<file path="src/rtl/t_word_server.sv">
// rtl/t_word_server.sv - word store loaded by a host, then served to a processor as a circular buffer
// Optional sticky protocol-error flag enabled by defining T_WORD_SERVER_ERR_EN.
module t_word_server #(
    parameter int WORD_W    = 64,
    parameter int DEPTH     = 16,
    parameter int DEPTH_LOG = 4,
    parameter int TSIZE_W   = 10
) (
    input  logic               clk,
    input  logic               rst,
    input  logic               i_load_start,
    input  logic [TSIZE_W-1:0] i_load_t_size,
    input  logic               i_load_valid,
    input  logic [WORD_W-1:0]  i_load_data,
    input  logic               i_load_last,
    output logic               o_load_ready,
    input  logic               i_sram_request,
    output logic [WORD_W-1:0]  o_request_data,
    output logic               o_request_valid,
    input  logic               i_sram_send,
    input  logic [WORD_W-1:0]  i_send_data,
    output logic [TSIZE_W-1:0] o_T_size,
    output logic               o_ready,
    input  logic               i_clear,
    output logic               o_err
);

    typedef enum logic [1:0] {S_IDLE, S_LOAD, S_SERVE} state_t;

    localparam logic [DEPTH_LOG:0]   FULL    = (DEPTH_LOG+1)'(DEPTH);
    localparam logic [DEPTH_LOG:0]   CNT_ONE = (DEPTH_LOG+1)'(1);
    localparam logic [DEPTH_LOG-1:0] PTR_ONE = DEPTH_LOG'(1);

    state_t             state;
    logic [DEPTH_LOG:0] cnt;
    logic [DEPTH_LOG-1:0] rp;
    logic [DEPTH_LOG-1:0] wp;
    logic [WORD_W-1:0]  mem [DEPTH];

    logic                 serving;
    logic                 load_accept;
    logic                 serve_read;
    logic                 serve_write;
    logic                 mem_we;
    logic [DEPTH_LOG-1:0] mem_waddr;
    logic [WORD_W-1:0]    mem_wdata;

    // Pointers wrap at the loaded word count, not at DEPTH.
    function automatic logic [DEPTH_LOG-1:0] next_ptr(input logic [DEPTH_LOG-1:0] p,
                                                      input logic [DEPTH_LOG:0]   n);
        if ({1'b0, p} == n - CNT_ONE)
            return '0;
        return p + PTR_ONE;
    endfunction

    assign o_ready      = (state == S_SERVE);
    assign o_load_ready = (state == S_LOAD) && (cnt < FULL);
    assign serving      = (state == S_SERVE) && (cnt != '0);
    assign load_accept  = (state == S_LOAD) && i_load_valid && o_load_ready && !i_clear;
    assign serve_read   = serving && i_sram_request && !i_clear;
    assign serve_write  = serving && i_sram_send && !i_clear;

    assign mem_we    = load_accept || serve_write;
    assign mem_waddr = load_accept ? cnt[DEPTH_LOG-1:0] : wp;
    assign mem_wdata = load_accept ? i_load_data : i_send_data;

    // Storage has no reset so contents survive rst and i_clear.
    always_ff @(posedge clk) begin
        if (mem_we)
            mem[mem_waddr] <= mem_wdata;
    end

    always_ff @(posedge clk or posedge rst) begin
        if (rst) begin
            state           <= S_IDLE;
            cnt             <= '0;
            rp              <= '0;
            wp              <= '0;
            o_T_size        <= '0;
            o_request_data  <= '0;
            o_request_valid <= 1'b0;
        end else begin
            // A read sees mem before this cycle's writeback lands.
            o_request_valid <= i_sram_request && !i_clear;
            o_request_data  <= serve_read ? mem[rp] : '0;
            if (serve_read)
                rp <= next_ptr(rp, cnt);
            if (serve_write)
                wp <= next_ptr(wp, cnt);

            case (state)
                S_IDLE: begin
                    if (i_clear) begin
                        cnt <= '0;
                        rp  <= '0;
                        wp  <= '0;
                    end else if (i_load_start) begin
                        state    <= S_LOAD;
                        o_T_size <= i_load_t_size;
                        cnt      <= '0;
                        rp       <= '0;
                        wp       <= '0;
                    end
                end
                S_LOAD: begin
                    if (i_clear) begin
                        state <= S_IDLE;
                        cnt   <= '0;
                        rp    <= '0;
                        wp    <= '0;
                    end else if (load_accept) begin
                        cnt <= cnt + CNT_ONE;
                        if (i_load_last)
                            state <= S_SERVE;
                    end
                end
                S_SERVE: begin
                    if (i_clear) begin
                        state <= S_IDLE;
                        cnt   <= '0;
                        rp    <= '0;
                        wp    <= '0;
                    end
                end
                default: state <= S_IDLE;
            endcase
        end
    end

`ifdef T_WORD_SERVER_ERR_EN
    logic err_event;

    assign err_event = !i_clear &&
                       (((i_sram_request || i_sram_send) && !serving) ||
                        ((state == S_LOAD) && i_load_valid && !o_load_ready));

    always_ff @(posedge clk or posedge rst) begin
        if (rst)
            o_err <= 1'b0;
        else if ((state == S_IDLE) && i_load_start && !i_clear)
            o_err <= 1'b0;
        else if (err_event)
            o_err <= 1'b1;
    end
`else
    assign o_err = 1'b0;
`endif

endmodule
</file>
<file path="config.mk">
export PLATFORM = asap7
export DESIGN_NAME = t_word_server
export DESIGN_NICKNAME = d
export VERILOG_FILES = /design/src/rtl/t_word_server.sv
export SDC_FILE = /design/constraint.sdc
export NUM_CORES = 1
export LEC_CHECK = 0
export BUFFER_PORTS_ARGS = -buffer_cell BUFx2_ASAP7_75t_R
export CELL_PAD_IN_SITES_DETAIL_PLACEMENT = 1
export CELL_PAD_IN_SITES_GLOBAL_PLACEMENT = 1
export CORE_MARGIN = 1
export CORE_UTILIZATION = 25
export CORNER = TC
export CTS_CLUSTER_DIAMETER = 5
export CTS_CLUSTER_SIZE = 12
export DETAILED_ROUTE_END_ITERATION = 10
export GPL_TIMING_DRIVEN = 0
export MAX_ROUTING_LAYER = M5
export PLACE_DENSITY_LB_ADDON = 0.3
export SLEW_MARGIN = 25
export SYNTH_ARGS = -nofsm -noshare
export SYNTH_HDL_FRONTEND = slang
export SYNTH_SLANG_ARGS = --single-unit
</file>
<file path="constraint.sdc">
# times in ps, capacitances in fF
create_clock -name clk -period 310 [get_ports clk]
set_input_delay 15.5 -clock clk [delete_from_list [all_inputs] [get_ports clk]]
set_output_delay 15.5 -clock clk [all_outputs]
set_load 1 [all_outputs]
</file>
# After elaboration in Yosys (flattened, before gate mapping)
# Memories as Yosys holds them, arrays and structs flattened.
# Index checks and enable logic that the tools add are counted.
# W data, S select, Z words.
# op_classes
bitwise_logic	1
n_reduce_logical	19
n_lt_le_gt_ge	1
muxes	36
addsub	4
eq_ne	10
# ops
operator	count
$mux W64	2
$mux W4	13
$mux W5	5
$pmux W4 S2	2
$pmux W5 S3	1
$mux W2	6
$eq A4 B5 Y1	2
$logic_and A1 B1 Y1	10
$ne A3 B3 Y1 const B	3
$add A4 B1 Y4 const B	2
$mux W1	6
$pmux W2 S3	1
$add A5 B1 Y5 const B	1
$lt A5 B5 Y1 const B	1
$reduce_and A5 Y1	1
$reduce_bool A5 Y1	1
$sub A5 B1 Y5 const B	1
$ne A2 B2 Y1 const B	2
$reduce_and A4 Y1	1
$reduce_and A3 Y1	1
$reduce_bool A3 Y1	1
$eq A2 B1 Y1 const B	1
$eq A2 B2 Y1 const B	1
$logic_not A2 Y1	1
other kinds (5)	5
# word_totals
word_cells	79
mem_count	1
output_inout_bits	78
in_bits	146
regBits	90
mem_bits_rw	1024
# memory_table
name	words	word_bits	rd	rd_clocked_by_memory_dff	wr	line_no	rtl
mem	16	64	1	0	1	38	logic [WORD_W-1:0] mem [DEPTH];

# Logic depth before layout (Yosys ltp)
# Gate-level depths: netlist (run 1).
# logic_depth
ltp_word	10
mapped_depth	10
mapped_depth_nobuf	5

# Least setup slack after synthesis (run 1)
# No wires, ideal clock.
# synth_timing
kind	flip-flop to flip-flop
startpoint	register cnt[3]
endpoint	memory mem[6][61]
required_time_ps	292.6
path_buffers	3
period_less_slack_ps	348.9
arrival_time_ps	331.5
slack_ps	-38.9
setup_ps	17.4
stages_incl_launch_ff	9
cell_sequence	DFFASRHQNx1 > BUFx6f > AND5x1 > OR5x1 > OR4x1 > BUFx6f > AOI22x1 > BUFx6f > OA21x2
# synth_via
elab_chain_len	7
word_cells_on_any_way	13
classes_between	order compare (1); mux (4); reduce/logical (8)
# synth_lines
item	line_no	rtl
start, declared	35	logic [DEPTH_LOG:0] cnt;
start signal, assigned	112	cnt <= cnt + CNT_ONE;
$lt A5 B5 Y1 or $reduce_bool A5 Y1 (tied branches)	57, 58	
$logic_and A1 B1 Y1 (on tied branches)	57, 58	
$logic_and A1 B1 Y1 (on tied branches) (2 in a row)	59, 61	
$logic_or A1 B1 Y1	63	assign mem_we = load_accept || serve_write;
$mux W1	69	if (mem_we)
$mux W1 (not written as such)	70	mem[mem_waddr] <= mem_wdata;
end, declared	38	
# Several ways; a longest one is shown, not always the timed one.

# Worst setup path after layout (run 1)
# layout_timing
startpoint	register cnt[3]
endpoint	memory mem[4][46]
# The elaborated chain is that of the path after synthesis.

==> results of run 1 <==
[placed cells by master, fill, tap and decap left out, types with 211 or more instances in the layout]
cell	Yosys	final
BUFx2	602	1117
DFFHQNx1	1024	1024
INVx1	722	719
OA21x2	591	591
NAND2x1	522	517
OA211x2	515	515
AOI21x1	513	513
AOI211x1	512	512
OR3x1	313	313
BUFx3	136	276
BUFx24	0	235
AO21x1	289	225
BUFx12f	0	211
[power by group through the flow]
stage	sequential, mW	combinational, mW	clock, mW
global route	4.86	1.76	11.8
finish	4.85	1.70	11.6
floorplan	4.92	1.21	0
global placement	4.94	1.44	0
CTS	4.85	1.62	11.6
detailed placement	4.94	1.46	0
[worst max-delay path, stage by stage (launching register included)]
cell and delay (ps):
DFFASRHQNx1 67, AND5x2 40, OR5x1 61, OA33x2 45
BUFx6f 25, AO21x1 28, BUFx10 27, BUFx6f 30
BUFx4 32, AOI21x1 14
[final timing paths]
path / start / end / slack (ps) / cells past startpoint
setup / recovery: cnt[3] / mem[4][46] / -104 / 9
hold / removal: i_send_data[9] / mem[7][9] / 14 / 8
setup reg to reg: cnt[3] / mem[4][46] / -104 / 9
hold reg to reg: mem[11][32] / mem[11][32] / 53 / 1
max in group asynchronous: rst / o_request_valid / 111 / 11
min in group asynchronous: rst / o_request_data[28] / 37 / 9
[sequential cells by signal, summed over array words and instances, names as in the netlist]
signal,count
cnt,5
mem,1024
o_T_size,10
o_request_data,64
o_request_valid,1
rp,4
state,2
wp,4
[routing by layer]
layer,track usage (%),vias to the layer above
M6,-,0
M7,-,-
M5,3.05,0
M1,-,25254
M4,3.60,746
M3,25.0,4680
M2,26.5,43787
[final cells by class]
cell class,instances,area share [%]
plain buffers,751,8.22
clock buffers,342,10.5
clock inverters,72,0.848
inverters,722,2.79
multi-input cells,3791,37.7
flip-flops and latches,1114,29.0
well taps,650,1.65
tie cells,91,0.347
repair buffers,1098,8.91
[what timing repair did]
action / 4_1_cts / 5_1_grt
hold buffers: 596 / 0
setup endpoints to repair: 1114 / 1110
gates resized for setup: 628 / 633
pin swaps: 17 / 57
endpoints found under the hold margin: 1140 / 0
gates cloned: 39 / 54
setup buffers: 56 / 131
[logic make-up after synthesis]
family | count (synthesis) | share of synthesized area [%]
xor+xnor | 14 | 0.263
buf+inv | 1481 | 10.6
compound gates | 2706 | 38.9
simple gates | 1071 | 11.2
flops | 1114 | 39.0
other cells | 2 | 0.0102
[stage by stage]
stage / util (%) / hold slack [ps]
2_1_floorplan: - / 22.4
3_3_place_gp: 26.4 / 42.2
3_5_place_dp: 26.4 / 32.0
4_1_cts: 32.4 / 0.0962
5_1_grt: 33.7 / 8.42
6_report: 33.7 / 14.1
==> results.sh, run 1 <==
export IMPL_syn_inst=6388
export IMPL_cts_root_buf="BUFx16f"
export IMPL_worstSetupPathType="reg -> reg"
export IMPL_m3RoutedLength_microns=19300
export IMPL_ys_top_cells_by_count="1024 x DFFHQNx1, 722 x INVx1, 602 x BUFx2, 591 x OA21x2, 522 x NAND2x1"
export IMPL_drt_initial_drc_count=1525
export IMPL_fp_coreArea_sq_um=3400
export IMPL_tightest_slew_ps=164
export IMPL_die_area_sq_um=3650
export IMPL_p_per_area_nw_per_um2=15800
export IMPL_syn_area_per_cell_sq_um=0.134
export IMPL_insertion_delay_ps=131
export IMPL_seq_power_share_pct=26.7
export IMPL_yosysTopAreaCell="DFFHQNx1"
export IMPL_fillers=17889
export IMPL_combPwrFrac_pct=9.4
export IMPL_cp_max_fo=7
export IMPL_detailed_place_hpwl_microns=26200
export IMPL_dp_cells=7354
export IMPL_cp_start_kind="register"
export IMPL_dieWidth_microns=60.4
export IMPL_rsz0062_at_grt="yes"
export IMPL_power_total_mw=18.1
export IMPL_cts_path_max_buffers=4
export IMPL_synth_top_cells_by_area="DFFHQNx1 35%, AOI211x1 10%, OA21x2 7.1%"
export IMPL_dominantRegCellSynth="DFFHQNx1"
export IMPL_cts_sinks=1114
export IMPL_p_int_mw=14.3
export IMPL_postRouteAntennaNets=0
export IMPL_port_buffers=222
export IMPL_m4WireLength_microns=3540
export IMPL_fin_setup_tns_ps=-84106
export IMPL_routed_wirelength_microns=39100
export IMPL_netlist_area_sq_um=854
export IMPL_die_h_microns=60.4
export IMPL_fin_crit_sh_pct=134
export IMPL_io_pins=224
export IMPL_endpoint_kind="register"
export IMPL_yosys_area_top_type_share_pct=35.0
export IMPL_dr_pass1_iters=5
export IMPL_power_leakage_nw=1260
export IMPL_regArea_sq_um=333
export IMPL_via_per_inst=8.63
export IMPL_pre_cts_ws_ps=-250
export IMPL_p_sw_mw=3.82
export IMPL_slew_headroom_pct=48.6
export IMPL_final_area_sq_um=1150
export IMPL_n_antenna_cell=0
export IMPL_grt_max_degree=28
export IMPL_wl_m2_microns=14900
export IMPL_cts_htree_levels=4
export IMPL_final_cells=8631
export IMPL_placed_cell_area_sq_um=899
export IMPL_cts_tree="built"
export IMPL_maxCapViolCount=0
export IMPL_drt_wirelength_per_cell_microns=4.53
export IMPL_finalSetupViolCount=1105
export IMPL_peakVddDrop_mv=8.58
export IMPL_ys_ff_latch=1114
export IMPL_hold_path_class="in -> reg"
export IMPL_vias=74467
export IMPL_fin_crit_ps=414
export IMPL_clkTransAtPathRegs_ps=12
export IMPL_post_synth_top_count_cell="DFFHQNx1"
export IMPL_yosysSeqAreaShare_pct=39.0
export IMPL_critPathRequiredTime_ps=414
export IMPL_pwr_share_clk_pct=63.9
export IMPL_rows=216
export IMPL_switching_share_pct=21.1
export IMPL_place_gp_congestion=0.669
export IMPL_hold_viol_final=0
export IMPL_slew_viol_final=0
export IMPL_grt_first_pass_wirelength_microns=50100
export IMPL_async_reset_ff_share_pct=8.08
export IMPL_grt_remaining_overflow=0
export IMPL_fin_nets=7936
export IMPL_track_usage_pct=15.6
export IMPL_yosys_warnings=1
export IMPL_failed_checks="negative setup slack"
export IMPL_drive_above_1_share_pct=43.8
export IMPL_initial_core_util_pct=25.1
export IMPL_fin_ws_ps=-104
export IMPL_worstPathArrival_ps=518
export IMPL_grt_pass1_vias=64084
export IMPL_area_growth_pct=34.3
export IMPL_netlist_cell_type_count=33
export IMPL_clock_skew_ps=19.1
export IMPL_maxUsedRoutingLayer="M5"
export IMPL_drc=0
export IMPL_cts_buffers_inserted=221
export IMPL_max_freq_mhz=2420
export IMPL_status="finished with violations"
export IMPL_multi_input_area_sq_um=433
(Power assumes the default switching activity.)
==> run 2: changes to the inputs <==
==> constraint.sdc (replaced) <==
# times in ps, capacitances in fF
create_clock -name clk -period 310 [get_ports clk]
set_input_delay 31 -clock clk [delete_from_list [all_inputs] [get_ports clk]]
set_output_delay 31 -clock clk [all_outputs]
set_load 1 [all_outputs]
==> run 2 against run 1 <==
  * The flow still finishes with violations (negative setup slack)
  * Hold slack improved by 1.7 ps
  * Maximum frequency increased by 2.2%
  * Clock-buffer cell count unchanged
  * Register-to-register slack improved by 9 ps
  * Sequential share of layout area increased by 0.32 points
  * Sequential power about the same
  * Core utilization decreased by 0.37 points
  * Total power about the same
  * Critical path type unchanged
  * Critical endpoint is now mem[2][32]
  * Largest cell class unchanged
==> results.sh, run 2 (synthesis results as in run 1) <==
export IMPL_seq_power_share_pct=26.7
export IMPL_hold_viol_final=0
export IMPL_p_sw_mw=3.82
export IMPL_fin_crit_ps=405
export IMPL_detailed_place_hpwl_microns=26200
export IMPL_cp_start_kind="register"
export IMPL_slew_viol_final=0
export IMPL_mostFrequentLayoutCells="1024 x DFFHQNx1, 1015 x BUFx2, 719 x INVx1"
export IMPL_finalCoreUtilization_pct=33.3
export IMPL_largestRegisters="mem x1024, o_request_data x64, o_T_size x10"
export IMPL_critPathRequiredTime_ps=413
export IMPL_startpoint="cnt[4]"
export IMPL_p_int_mw=14.3
export IMPL_area_growth_pct=32.8
export IMPL_dieWidth_microns=60.4
export IMPL_p_per_area_nw_per_um2=16000
export IMPL_cts_root_buf="BUFx16f"
export IMPL_switching_share_pct=21.1
export IMPL_r2r_setup_slack_ps=-95
export IMPL_track_usage_pct=15.5
export IMPL_power_leakage_nw=1230
export IMPL_grt_remaining_overflow=0
export IMPL_worstPathArrival_ps=508
export IMPL_failed_checks="negative setup slack"
export IMPL_peakVddDrop_mv=8.61
export IMPL_cts_buffers_inserted=221
export IMPL_place_gp_congestion=0.669
export IMPL_rr_worst_depth=10
export IMPL_maxCapViolCount=0
export IMPL_clock_skew_ps=19.5
export IMPL_r2r_end="mem[2][32]"
export IMPL_placed_cell_area_sq_um=899
export IMPL_via_per_inst=8.66
export IMPL_insertion_delay_ps=130
export IMPL_dp_cells=7354
export IMPL_fin_nets=7813
export IMPL_routed_wirelength_microns=38700
export IMPL_power_total_mw=18.1
export IMPL_dr_pass1_iters=5
export IMPL_endpoint_kind="register"
export IMPL_finalSetupViolCount=1105
export IMPL_die_area_sq_um=3650
export IMPL_initial_core_util_pct=25.1
export IMPL_wl_m2_microns=14600
export IMPL_combPwrFrac_pct=9.3
export IMPL_rows=216
export IMPL_clkTransAtPathRegs_ps=12
export IMPL_grt_pass1_vias=63596
export IMPL_multi_input_area_sq_um=432
export IMPL_final_area_sq_um=1130
export IMPL_max_freq_mhz=2470
export IMPL_largest_reg_flops=1024
export IMPL_die_h_microns=60.4
export IMPL_top_register="mem"
export IMPL_slew_headroom_pct=44.4
export IMPL_pwr_share_clk_pct=63.9
export IMPL_worstSetupPathType="reg -> reg"
export IMPL_final_cells=8508
export IMPL_n_antenna_cell=0
export IMPL_hold_path_class="in -> reg"
export IMPL_status="finished with violations"
export IMPL_io_pins=224
export IMPL_fp_coreArea_sq_um=3400
export IMPL_regArea_sq_um=333
export IMPL_whs_ps=15.8
export IMPL_drt_wirelength_per_cell_microns=4.54
export IMPL_vias=73677
export IMPL_cts_sinks=1114
export IMPL_cp_max_fo=10
export IMPL_layout_commonest_cell="DFFHQNx1"
export IMPL_whs_endpoint="mem[7][55]"
export IMPL_m3RoutedLength_microns=19000
export IMPL_cts_path_max_buffers=4
export IMPL_postRouteAntennaNets=0
export IMPL_fin_ws_ps=-95.0
export IMPL_fin_crit_sh_pct=131
export IMPL_drive_above_1_share_pct=42.9
export IMPL_grt_max_degree=28
export IMPL_tightest_slew_ps=178
export IMPL_rsz0062_at_grt="yes"
export IMPL_grt_first_pass_wirelength_microns=50000
export IMPL_drt_initial_drc_count=1534
export IMPL_cts_htree_levels=4
export IMPL_hp_start="i_send_data[55]"
export IMPL_port_buffers=222
export IMPL_m4WireLength_microns=3610
export IMPL_min_path_cells=7
export IMPL_drc=0
export IMPL_cts_tree="built"
export IMPL_reg2reg_from="cnt[4]"
export IMPL_fillers=17776
-- run 2: cell types whose count changed in the layout (fill, tap and decap cells not counted), sizes merged --
cell     delta
BUF       -123
CKINVDC     -1
INV         +1
-- run 2: timing repair --
| item | in CTS | in global routing |
|---|---|---|
| endpoints found under the setup margin | 1115 | 1107 |
| gates resized for setup | 792 | 333 |
| setup buffers | 99 | 107 |
| hold endpoints to repair | 1043 | 0 |
| cloned | 54 | 36 |
| pin swaps | 27 | 51 |
| hold buffers | 451 | 0 |
-- run 2: power groups by stage --
stage | Sequential (mW) | Clock [mW] | Combinational [mW]
2_1_floorplan | 4.92 | 0 | 1.21
3_3_place_gp | 4.94 | 0 | 1.44
3_5_place_dp | 4.94 | 0 | 1.46
4_1_cts | 4.85 | 11.6 | 1.62
5_1_grt | 4.86 | 11.8 | 1.75
6_report | 4.85 | 11.6 | 1.69
-- run 2: area by class of cell --
class	count	area share (%)
Multi-Input combinational cell	3791	38.1
Sequential cell	1114	29.3
Clock buffer	342	10.6
Timing Repair Buffer	973	8.21
Buffer	753	8.02
Inverter	722	2.81
Tap cell	650	1.67
Clock inverter	72	0.857
Tie cell	91	0.351
-- run 2: critical path, cell delays in order, from the launching register on --
cell,delay [ps]
DFFASRHQNx1,58
BUFx6f,25
AND5x2,23
OR5x1,60
OR4x1,45
BUFx6f,24
BUFx3,20
AO21x1,24
BUFx10,31
BUFx12f,33
AOI21x1,15
-- run 2: worst max path at each step --
stage                  to  slack [ps]  cells past startpoint
3_5_place_dp   mem[1][24]        -250                      8
6_report       mem[2][32]         -95                     10
2_1_floorplan  mem[6][61]         -34                      8
3_3_place_gp   mem[1][25]        -238                      8
5_1_grt        mem[6][22]        -107                     11
4_1_cts        mem[8][40]         -94                      9
-- run 2: metrics by stage --
| stage | TNS [ps] | setup slack (ps) |
|---|---|---|
| after floorplan | -29359 | -34.1 |
| after detailed placement | -201240 | -250 |
| after CTS | -80788 | -94.4 |
| after global routing | -91515 | -107 |
| after global placement | -215800 | -238 |
| final | -82302 | -95.0 |
-- run 2: metal layers --
| layer | GRT usage, % | part of all wire, % |
|---|---|---|
| M4 | 3.48 | 9.3 |
| M6 | - | 0 |
| M3 | 24.9 | 49 |
| M2 | 26.6 | 38 |
| M5 | 3.06 | 3.8 |
| M7 | - | 0 |
